===== config.mk =====
export PLATFORM = ihp-sg13g2
export DESIGN_NAME = hls_slave_mem_initiator
export DESIGN_NICKNAME = d
export VERILOG_FILES = /design/src/rtl/hls_slave_pkg.sv /design/src/rtl/hls_run_counter.sv /design/src/rtl/hls_slave_mem_initiator.sv
export SDC_FILE = /design/constraint.sdc
export NUM_CORES = 1
export LEC_CHECK = 0
export BUFFER_PORTS_ARGS = -buffer_cell sg13g2_buf_2
export CAP_MARGIN = 20
export CORE_UTILIZATION = 52
export CTS_CLUSTER_DIAMETER = 30
export CTS_CLUSTER_SIZE = 8
export DETAILED_ROUTE_END_ITERATION = 7
export PLACE_DENSITY = 0.88
export SLEW_MARGIN = 5
export SYNTH_ARGS = -nofsm -noshare
export SYNTH_HDL_FRONTEND = slang
export SYNTH_SLANG_ARGS = --single-unit

===== constraint.sdc =====
create_clock -name clock -period 2.6 [get_ports clock]
set_clock_uncertainty 0.2 [all_clocks]
set_input_delay 0.52 -clock clock [delete_from_list [all_inputs] [get_ports clock]]
set_output_delay 0.52 -clock clock [all_outputs]
set_load 0.02 [all_outputs]

===== src/rtl/hls_slave_pkg.sv =====
// Shared types for the slave-RAM initiator.
//  op_e     : host command opcodes (value 3 is accepted and discarded)
//  status_e : response status codes
//  state_e  : sequencer states
//  LANES    : number of lanes on every S_* bus (only lane 0 is ever driven)
//  CNT_W    : width of the run cycle counter (zero-extended onto rsp_data)
package hls_slave_pkg;

  typedef enum logic [1:0] {
    OP_WRITE = 2'd0,
    OP_READ  = 2'd1,
    OP_RUN   = 2'd2,
    OP_RSVD  = 2'd3
  } op_e;

  typedef enum logic [1:0] {
    RSP_OK         = 2'd0,
    RSP_RD_TIMEOUT = 2'd1,
    RSP_RUN_LIMIT  = 2'd2
  } status_e;

  typedef enum logic [2:0] {
    ST_IDLE,
    ST_WR,
    ST_RD_ISSUE,
    ST_RD_WAIT,
    ST_START,
    ST_RUN,
    ST_RESP
  } state_e;

  localparam int unsigned LANES = 2;
  localparam int unsigned CNT_W = 32;

endpackage


===== src/rtl/hls_run_counter.sv =====
// Run cycle counter for the initiator.
//  clock, reset : clock, async active-low reset (count returns to 0)
//  clear        : load 1 (the start cycle counts as the first run cycle)
//  enable       : add 1, saturating at all-ones
//  count_next   : value the counter takes at the next edge, i.e. the count
//                 including the current cycle
//  limit_hit    : count_next has reached LIMIT
module hls_run_counter #(
  parameter int unsigned CNT_W = 32,
  parameter int unsigned LIMIT = 200000000
) (
  input  logic             clock,
  input  logic             reset,
  input  logic             clear,
  input  logic             enable,
  output logic [CNT_W-1:0] count_next,
  output logic             limit_hit
);

  localparam logic [CNT_W-1:0] LIMIT_V = CNT_W'(LIMIT);

  logic [CNT_W-1:0] count_q;

  // NOTE: every signal written here gets a value before any branch, so no
  // path leaves it unassigned and no latch is inferred.
  always_comb begin
    count_next = count_q;
    if (clear) begin
      count_next = CNT_W'(1);
    end else if (enable && (count_q != '1)) begin
      count_next = count_q + 1'b1;
    end
  end

  assign limit_hit = (count_next >= LIMIT_V);

  // NOTE: state registers use non-blocking assignments so every flop samples
  // pre-edge values regardless of process ordering.
  always_ff @(posedge clock or negedge reset) begin
    if (!reset) begin
      count_q <= '0;
    end else begin
      count_q <= count_next;
    end
  end

endmodule


===== src/rtl/hls_slave_mem_initiator.sv =====
// Host-side initiator for the accelerator's slave RAM port and start/done pair.
// Host commands (WRITE / READ / RUN) are sequenced onto lane 0 of the slave
// bus; each command except the reserved opcode produces one response pulse.
//  clock, reset           : clock, async active-low reset
//  cmd_valid/cmd_ready    : command handshake (ready only in IDLE)
//  cmd_op/addr/size/wdata : opcode, byte address, access size in bits, data
//  rsp_valid/status/data  : one-cycle response, status, read data or count
//  start_port, done_port  : run handshake with the core
//  S_oe_ram .. S_data_ram_size : registered slave-bus drive, lane 1 tied 0
//  Sout_Rdata_ram, Sout_DataRdy : slave read return, lane 0 only
module hls_slave_mem_initiator
  import hls_slave_pkg::*;
#(
  parameter int unsigned ADDR_W     = 9,
  parameter int unsigned DATA_W     = 64,
  parameter int unsigned SIZE_W     = 7,
  parameter int unsigned RD_TIMEOUT = 16,
  parameter int unsigned RUN_LIMIT  = 200000000
) (
  input  logic                      clock,
  input  logic                      reset,
  input  logic                      cmd_valid,
  output logic                      cmd_ready,
  input  logic [1:0]                cmd_op,
  input  logic [ADDR_W-1:0]         cmd_addr,
  input  logic [SIZE_W-1:0]         cmd_size,
  input  logic [DATA_W-1:0]         cmd_wdata,
  output logic                      rsp_valid,
  output logic [1:0]                rsp_status,
  output logic [DATA_W-1:0]         rsp_data,
  output logic                      start_port,
  input  logic                      done_port,
  output logic [LANES-1:0]          S_oe_ram,
  output logic [LANES-1:0]          S_we_ram,
  output logic [LANES*ADDR_W-1:0]   S_addr_ram,
  output logic [LANES*DATA_W-1:0]   S_Wdata_ram,
  output logic [LANES*SIZE_W-1:0]   S_data_ram_size,
  input  logic [LANES*DATA_W-1:0]   Sout_Rdata_ram,
  input  logic [LANES-1:0]          Sout_DataRdy
);

  localparam int unsigned WAIT_W = $clog2(RD_TIMEOUT + 1);

  state_e              state_q, state_d;
  logic [ADDR_W-1:0]   addr_q, addr_d;
  logic [SIZE_W-1:0]   size_q, size_d;
  logic [DATA_W-1:0]   wdata_q, wdata_d;
  logic [WAIT_W-1:0]   wait_q, wait_d;
  logic                oe_q, oe_d;
  logic                we_q, we_d;
  logic                start_q, start_d;
  logic                ready_q, ready_d;
  logic                rsp_valid_q, rsp_valid_d;
  status_e             rsp_status_q, rsp_status_d;
  logic [DATA_W-1:0]   rsp_data_q, rsp_data_d;

  logic                cnt_clear, cnt_en, limit_hit;
  logic [CNT_W-1:0]    run_count;
  logic [DATA_W-1:0]   rdata_masked;

  // Lane 1 of the read return is never consumed.
  logic unused_lane1;
  assign unused_lane1 = ^{Sout_Rdata_ram[LANES*DATA_W-1:DATA_W], Sout_DataRdy[LANES-1:1]};

  // Keep only the low cmd_size bits of a read; sizes of DATA_W or more pass
  // the whole lane.
  function automatic logic [DATA_W-1:0] size_mask(input logic [SIZE_W-1:0] size);
    logic [DATA_W-1:0] one;
    one = DATA_W'(1);
    if (32'(size) >= DATA_W) size_mask = '1;
    else                     size_mask = (one << size) - one;
  endfunction

  assign rdata_masked = Sout_Rdata_ram[DATA_W-1:0] & size_mask(size_q);

  hls_run_counter #(
    .CNT_W (CNT_W),
    .LIMIT (RUN_LIMIT)
  ) u_run_counter (
    .clock      (clock),
    .reset      (reset),
    .clear      (cnt_clear),
    .enable     (cnt_en),
    .count_next (run_count),
    .limit_hit  (limit_hit)
  );

  // Every bus/port output is the registered image of its *_d value, so a
  // strobe computed on the transition into a state is visible for exactly
  // the cycle spent in that state.
  always_comb begin
    state_d      = state_q;
    addr_d       = addr_q;
    size_d       = size_q;
    wdata_d      = wdata_q;
    wait_d       = wait_q;
    oe_d         = 1'b0;
    we_d         = 1'b0;
    start_d      = 1'b0;
    rsp_valid_d  = 1'b0;
    rsp_status_d = rsp_status_q;
    rsp_data_d   = rsp_data_q;
    cnt_clear    = 1'b0;
    cnt_en       = 1'b0;

    unique case (state_q)
      ST_IDLE: begin
        if (cmd_valid && ready_q) begin
          addr_d  = cmd_addr;
          size_d  = cmd_size;
          wdata_d = cmd_wdata;
          case (op_e'(cmd_op))
            OP_WRITE: begin state_d = ST_WR;       we_d    = 1'b1; end
            OP_READ:  begin state_d = ST_RD_ISSUE; oe_d    = 1'b1; end
            OP_RUN:   begin state_d = ST_START;    start_d = 1'b1; end
            default:  state_d = ST_IDLE;  // reserved opcode: consumed, no response
          endcase
        end
      end

      ST_WR: begin
        state_d      = ST_RESP;
        rsp_valid_d  = 1'b1;
        rsp_status_d = RSP_OK;
        rsp_data_d   = '0;
      end

      ST_RD_ISSUE: begin
        wait_d = '0;
        if (Sout_DataRdy[0]) begin
          state_d      = ST_RESP;
          rsp_valid_d  = 1'b1;
          rsp_status_d = RSP_OK;
          rsp_data_d   = rdata_masked;
        end else begin
          state_d = ST_RD_WAIT;
        end
      end

      ST_RD_WAIT: begin
        if (Sout_DataRdy[0]) begin
          state_d      = ST_RESP;
          rsp_valid_d  = 1'b1;
          rsp_status_d = RSP_OK;
          rsp_data_d   = rdata_masked;
        end else if (wait_q == WAIT_W'(RD_TIMEOUT - 1)) begin
          state_d      = ST_RESP;
          rsp_valid_d  = 1'b1;
          rsp_status_d = RSP_RD_TIMEOUT;
          rsp_data_d   = '0;
        end else begin
          wait_d = wait_q + 1'b1;
        end
      end

      // START and RUN share the completion rules; done wins over the limit
      // when both land in the same cycle.
      ST_START, ST_RUN: begin
        cnt_clear = (state_q == ST_START);
        cnt_en    = (state_q == ST_RUN);
        if (done_port || limit_hit) begin
          state_d      = ST_RESP;
          rsp_valid_d  = 1'b1;
          rsp_status_d = done_port ? RSP_OK : RSP_RUN_LIMIT;
          rsp_data_d   = DATA_W'(run_count);
        end else begin
          state_d = ST_RUN;
        end
      end

      ST_RESP: state_d = ST_IDLE;

      default: state_d = ST_IDLE;
    endcase

    ready_d = (state_d == ST_IDLE);
  end

  always_ff @(posedge clock or negedge reset) begin
    if (!reset) begin
      state_q      <= ST_IDLE;
      addr_q       <= '0;
      size_q       <= '0;
      wdata_q      <= '0;
      wait_q       <= '0;
      oe_q         <= 1'b0;
      we_q         <= 1'b0;
      start_q      <= 1'b0;
      ready_q      <= 1'b0;
      rsp_valid_q  <= 1'b0;
      rsp_status_q <= RSP_OK;
      rsp_data_q   <= '0;
    end else begin
      state_q      <= state_d;
      addr_q       <= addr_d;
      size_q       <= size_d;
      wdata_q      <= wdata_d;
      wait_q       <= wait_d;
      oe_q         <= oe_d;
      we_q         <= we_d;
      start_q      <= start_d;
      ready_q      <= ready_d;
      rsp_valid_q  <= rsp_valid_d;
      rsp_status_q <= rsp_status_d;
      rsp_data_q   <= rsp_data_d;
    end
  end

  assign cmd_ready       = ready_q;
  assign rsp_valid       = rsp_valid_q;
  assign rsp_status      = rsp_status_q;
  assign rsp_data        = rsp_data_q;
  assign start_port      = start_q;
  assign S_oe_ram        = {1'b0, oe_q};
  assign S_we_ram        = {1'b0, we_q};
  assign S_addr_ram      = {{ADDR_W{1'b0}}, addr_q};
  assign S_Wdata_ram     = {{DATA_W{1'b0}}, wdata_q};
  assign S_data_ram_size = {{SIZE_W{1'b0}}, size_q};

endmodule


==> results of run 1 <==
## state kept, by name (all words and copies together) (netlist names), 2 cells and up
| register | cells |
|---|---|
| wdata_q | 64 |
| rsp_status | 2 |
| addr_q | 9 |
| u_run_counter.count_q | 32 |
| state_q | 3 |
| wait_q | 5 |
| rsp_data | 64 |
| size_q | 7 |
## layout make-up
class                           instances  area [µm²]
Clock buffer                           49        1500
Clock inverter                          1        5.44
Fill cell                            1881       13600
Inverter                               28         152
Multi-Input combinational cell        879        9260
Sequential cell                       191        9360
Tie cell                               82         595
Timing Repair Buffer                  508        4370
## routing by layer
metal	track usage	wire [µm]	up-vias
Metal1	-	-	5463
Metal2	0.323	26800	5374
Metal3	0.212	25300	721
Metal4	0.00616	4300	23
Metal5	0	169	-
## timing repair
action                     4_1_cts  5_1_grt
pin swaps                        1       10
hold buffers                     0        0
setup buffers                    0       12
resized for setup                1       13
setup endpoints to repair        4       68
## power by group through the flow
stage,registers (mW),logic [mW],clock network [mW]
finish,6.05,4.60,2.74
global route,6.14,4.92,2.88
CTS,6.04,4.52,2.75
detailed placement,6.05,4.51,0
global placement,6.02,4.38,0
floorplan,6.45,2.28,0
## how the worst max path moves through the flow
stage | depth (start not counted) | to | slack [ns]
after floorplan | 13 | cmd_ready | 0.44
after global placement | 11 | rsp_data[0] | 0.1
after detailed placement | 10 | rsp_data[17] | 0.08
after CTS | 10 | rsp_data[0] | 0.008
after global routing | 11 | rsp_data[0] | -0.08
final | 12 | rsp_data[0] | 0.03
## kinds of logic (layout without fill, tap and decap cells)
logic type	Yosys count	in the layout	share of synthesized area
flops	191	191	0.457
simple gates	602	602	0.278
buf+inv	235	586	0.0918
compound gates	166	166	0.0791
mux	82	82	0.0727
other cells	1	82	0.000355
xor+xnor	29	29	0.0206
## cells in the final DEF, fill, tap and decap left out, types with 29 or more instances in the layout
cell and count:
buf_1 177, nand3_1 143, and2_1 82, a21oi_1 47, nand2_1 65, buf_8 37, nor2_1 77, tielo 82
buf_2 322, dfrbpq_1 190, inv_1 29, o21ai_1 85, mux2_1 81, nand4_1 114
## metrics by stage
step	instances	cell area, µm²
floorplan	1387	21100
global placement	1676	23600
detailed placement	1676	23600
CTS	1726	25100
global route	1738	25300
finish	1738	25300
## worst max-delay path, stage by stage (launching register included)
cell,delay (ns)
dfrbpq_1,0.23
nand4_1,0.20
buf_2,0.18
nor4_2,0.21
nand4_1,0.20
a22oi_1,0.18
nand4_1,0.17
buf_1,0.12
nor4_2,0.18
buf_2,0.17
buf_2,0.12
nor2_1,0.08
a221oi_1,0.17
==> metrics.csv, run 1 <==
metric;value;unit
gr usage total;0.132;
Leak;1030;nW
Final Hold Violating Endpoints;0;
Worst-path clk slew;0.03;ns
Synth Flop Type;dfrbpq_1;
Distinct cells, synth;35;
Pins Over Slew Limit;0;
count leader, synth;dfrbpq_1;
Core Util, Final;0.650;
Seq/Total Area, Yosys;0.457;
Initial Util;0.527;
DRT Wirelength;56500;µm
Max Cap Viol;0;
Pre-antenna DRT Iters;5;
Hold WS;0.0684;ns
CP Max Fanout;8;
CTS tree;built;
crit path time final;2.57;ns
cts bufs inserted;49;
Clock Latency Late Sink;0.38;ns
synthesized flop and latch total;191;
vias in the first global route;11200;
Comb power frac;0.343;
RePlAce Congestion;0.629;
Post-synth top cells;191 x dfrbpq_1, 182 x buf_1, 143 x nand3_1;
synth warn;1;
worst reg2reg setup slack;0.03;ns
ANT nets after route;0;
hold worst-path end;wait_q[4];
GR Overflow Total;0;
Tapcell Cnt;0;
IO Count;449;
Final Power;13.4;mW
Req. time, crit path;2.62;ns
pre-CTS WS;0.0805;ns
initial detailed-routing violation count;1138;
dpl hpwl;46200;µm
Setup TNS;0;ns
CTS Root Cell;buf_8;
DRC viols;0;
via/cell ratio;6.66;
Worst Path Arrival;2.58;ns
status;finished with violations;
failing checks;max-fanout violations;
final setup margin;0.0348;ns
Mapped Cells;1306;
worst hold start;wait_q[4];
chip width;233;µm
Post-Syn Area;20500;µm²
Fmax;0.390;GHz
PwrDens;530;nW/µm²
FF-to-FF path depth;12;
share of layout cells above drive strength 1;0.230;
critical path class;register to register;
critical path endpoint category;register;
CP Launch Point;u_run_counter.count_q[2];
antenna violations before repair;0;
P_sw;4.17;mW
Syn-to-layout area delta;23.4;%
RSZ-0062 raised after global routing;true;
number of diodes;0;
final setup fails;0;
die footprint;54500;µm²
Total Nets Final;1955;
switch share;0.312;
Die H;233;µm
Hold Path Class;register to register;
largest cells by area after synthesis;dfrbpq_1 46%, mux2_1 7.3%, buf_1 6.5%;
max-fanout violation count;1;
Clock power frac;0.205;
internal power;9.22;mW
first-pass GRT wire length;83000;µm
H-tree Lvls;5;
leading area contributor after synthesis;dfrbpq_1;
pin count of the biggest net entering global routing;17;
port buffer count;301;
Final period util;0.987;
Max transition margin;0.831;
Syn Area/Cell;15.7;µm²
clock buffer depth;3;
measured slew at the worst slew-check pin;0.423;ns
routed len/inst;32.5;µm
maximum vdd drop;9.03;mV
CTS Sinks;191;
register share of total power;0.452;
hold path cells;2;
post-synth top area share;0.457;
crit start category;register;
RR Startpoint;u_run_counter.count_q[2];
core area;38900;µm²
via count;11600;
Rows;52;
RR Endpoint;rsp_data[0];
No activity file was read; power rests on OpenSTA's default activity.
==> inputs of run 2 (changes only) <==
--- a/config.mk
+++ b/config.mk
@@ -5,13 +5,13 @@
 export SDC_FILE = /design/constraint.sdc
 export NUM_CORES = 1
 export LEC_CHECK = 0
-export BUFFER_PORTS_ARGS = -buffer_cell sg13g2_buf_2
 export CAP_MARGIN = 20
-export CORE_UTILIZATION = 52
+export CORE_UTILIZATION = 55
 export CTS_CLUSTER_DIAMETER = 30
 export CTS_CLUSTER_SIZE = 8
 export DETAILED_ROUTE_END_ITERATION = 7
-export PLACE_DENSITY = 0.88
+export DONT_BUFFER_PORTS = 1
+export PLACE_DENSITY = 0.78
 export SLEW_MARGIN = 5
 export SYNTH_ARGS = -nofsm -noshare
 export SYNTH_HDL_FRONTEND = slang
==> constraint.sdc (replaced) <==
create_clock -name clock -period 2.4 [get_ports clock]
set_clock_uncertainty 0.2 [all_clocks]
set_input_delay 0.48 -clock clock [delete_from_list [all_inputs] [get_ports clock]]
set_output_delay 0.48 -clock clock [all_outputs]
set_load 0.02 [all_outputs]
==> run 2 against run 1 <==
Against the previous run: routed wire length is 2.8% lower; the flow still finishes with violations (max-fanout violations); sequential share of layout area grew 3.3 points; maximum frequency grew 8.6%; power grew 2.4%; die area down 4.6%; design area shrank 8.1%; critical path depth unchanged; sequential cell count unchanged; utilization down 1.2 points.
==> metrics.csv, run 2 (synthesis gave the netlist of run 1 again) <==
metric;value;unit;change
Max stage delay on crit path;0.21;ns;was 0.23 ns
Layout Cells excl Fill;1475;;was 1,738
Total Nets Final;1692;;was 1,955
crit start category;register;;unchanged
PwrDens;590;nW/µm²;was 530 nW/µm²
GRT Metal3 Usage;0.221;;was 0.212
Hold Path Class;input port to asynchronous set/reset pin;;was register to register
die footprint;51900;µm²;was 54,500 µm²
Final period util;0.984;;was 0.987
most frequent cells in the layout;190 x dfrbpq_1, 174 x buf_1, 143 x nand3_1;;was 322 x buf_2, 190 x dfrbpq_1, 177 x buf_1
Leak;988;nW;was 1030 nW
critical path endpoint category;register;;unchanged
Rows;50;;was 52
status;finished with violations;;unchanged
dpl hpwl;42500;µm;was 46,200 µm
RePlAce Congestion;0.678;;was 0.629
first-pass GRT wire length;77300;µm;was 83,000 µm
via count;10400;;was 11,600
Pins Over Slew Limit;0;;unchanged
Pre-antenna DRT Iters;5;;unchanged
GR Overflow Total;0;;unchanged
pre-CTS WS;-0.0506;ns;was 0.0805 ns
clock buffer depth;3;;unchanged
Tapcell Cnt;0;;unchanged
Metal3 WL;25800;µm;was 25,300 µm
critical path class;register to register;;unchanged
core area;36400;µm²;was 38,900 µm²
IO Count;449;;unchanged
CP top delay family;simple AND/OR/NAND/NOR gates;;unchanged
cts bufs inserted;49;;unchanged
measured slew at the worst slew-check pin;0.542;ns;was 0.423 ns
Final Hold Violating Endpoints;0;;unchanged
Metal4 Use GR;0.00514;;was 0.00616
Worst-path clk slew;0.03;ns;about the same
Cell Count Post-Placement;1376;;was 1,676
initial detailed-routing violation count;917;;was 1,138
Metal2 wire length;25500;µm;was 26,800 µm
CP Launch Point;u_run_counter.count_q[0];;was u_run_counter.count_q[2]
Max Cap Viol;0;;unchanged
Req. time, crit path;2.43;ns;was 2.62 ns
failing checks;max-fanout violations;;unchanged
antenna violations before repair;0;;unchanged
Max transition margin;0.784;;was 0.831
DRC viols;0;;unchanged
ANT nets after route;0;;unchanged
number of diodes;0;;unchanged
Hold WS;0.0212;ns;was 0.0684 ns
Syn-to-layout area delta;13.4;%;was 23.4%
pin count of the biggest net entering global routing;192;;was 17
Die H;228;µm;was 233 µm
Initial Util;0.563;;was 0.527
fillers;1721;;was 1,881
final setup margin;0.0383;ns;was 0.0348 ns
chip width;228;µm;was 233 µm
register area;9360;µm²;unchanged
max-fanout violation count;1;;unchanged
DRT Wirelength;54900;µm;was 56,500 µm
Slowest-stage cell, CP;or4_1;;was dfrbpq_1
CTS tree;built;;unchanged
Metal4 routed WL;3420;µm;was 4300 µm
RR Startpoint;u_run_counter.count_q[0];;was u_run_counter.count_q[2]
most common cell after layout, fill and taps aside;dfrbpq_1;;was buf_2
crit path time final;2.36;ns;was 2.57 ns
share of layout cells above drive strength 1;0.0712;;was 0.230
CP Max Fanout;7;;was 8
maximum vdd drop;14.0;mV;was 9.03 mV
area of the multi-input gates;9270;µm²;was 9260 µm²
gr usage total;0.132;;about the same
Setup TNS;0;ns;unchanged
vias in the first global route;10000;;was 11,200
H-tree Lvls;5;;unchanged
CTS Sinks;191;;unchanged
Worst Path Arrival;2.40;ns;was 2.58 ns
via/cell ratio;7.03;;was 6.66
Fmax;0.423;GHz;was 0.390 GHz
port buffer count;0;;was 301
Clock Latency Late Sink;0.37;ns;was 0.38 ns
busiest grt layer;Metal2;;unchanged
CTS Root Cell;buf_8;;unchanged
routing usage on Metal2;0.309;;was 0.323
crit-path cells;nand4_1 > or4_1 > buf_4 > nor4_2 > xor2_1 > nand4_1 > buf_1 > nor4_2 > buf_4 > nor3_1 > buf_1 > a221oi_1;;was nand4_1 > buf_2 > nor4_2 > nand4_1 > a22oi_1 > nand4_1 > buf_1 > nor4_2 > buf_2 > buf_2 > nor2_1 > a221oi_1
routed len/inst;37.3;µm;was 32.5 µm
final setup fails;0;;unchanged
worst path bufs/invs;4;;unchanged
-- run 2: cell count changes in the layout (fill, tap and decap cells not counted), sizes merged --
cell | before | now
dlygate4sd3 | 0 | 34
buf | 557 | 260
-- run 2: metrics by stage --
step / utilization / instance area [µm²] / power [mW]
finish: 0.638 / 23200 / 13.7
global route: 0.638 / 23200 / 14.3
CTS: 0.620 / 22600 / 13.6
detailed placement: 0.575 / 20900 / 10.6
global placement: 0.575 / 20900 / 10.5
floorplan: - / 21100 / 9.46
-- run 2: repair_timing --
action	in CTS	in global routing
gates resized for setup	1	16
setup endpoints to repair	11	66
hold buffers	4	30
setup buffers	4	12
hold endpoints to repair	4	30
pin swaps	2	14
-- run 2: worst paths after layout --
path / endpoint / slack (ns) / depth (start not counted)
setup / recovery: rsp_data[27] / 0.04 / 12
hold / removal: wdata_q[43] / 0.02 / 0
setup reg to reg: rsp_data[27] / 0.04 / 12
hold reg to reg: wait_q[4] / 0.08 / 2
max in group asynchronous: rsp_data[19] / 1.85 / 0
min in group clock: rsp_data[32] / 0.03 / 2
-- run 2: power breakdown --
group	switching, mW	internal [mW]
registers	1.36	5.99
clock network	0.982	1.98
logic	1.95	1.44
-- run 2: metal layers --
metal,up-vias,share of wire
Metal1,4928,-
Metal2,4897,0.46
Metal3,525,0.47
Metal4,20,0.062
Metal5,-,0.0033
-- run 2: worst reg2reg max path, delay by kind of cell, from the launching register on --
kind / cells / stage delay [ns]
simple gates: 6 / 0.99
xor+xnor: 1 / 0.17
compound gates: 1 / 0.14
buf+inv: 4 / 0.53
flops: 1 / 0.18
-- run 2: cell type report --
cell class,instances,share of cell area
clock buffer,49,0.0648
clock inverter,1,0.000234
inverter,28,0.00657
multi-input combinational,879,0.399
sequential,191,0.403
tie,82,0.0256
timing repair buffer,245,0.100
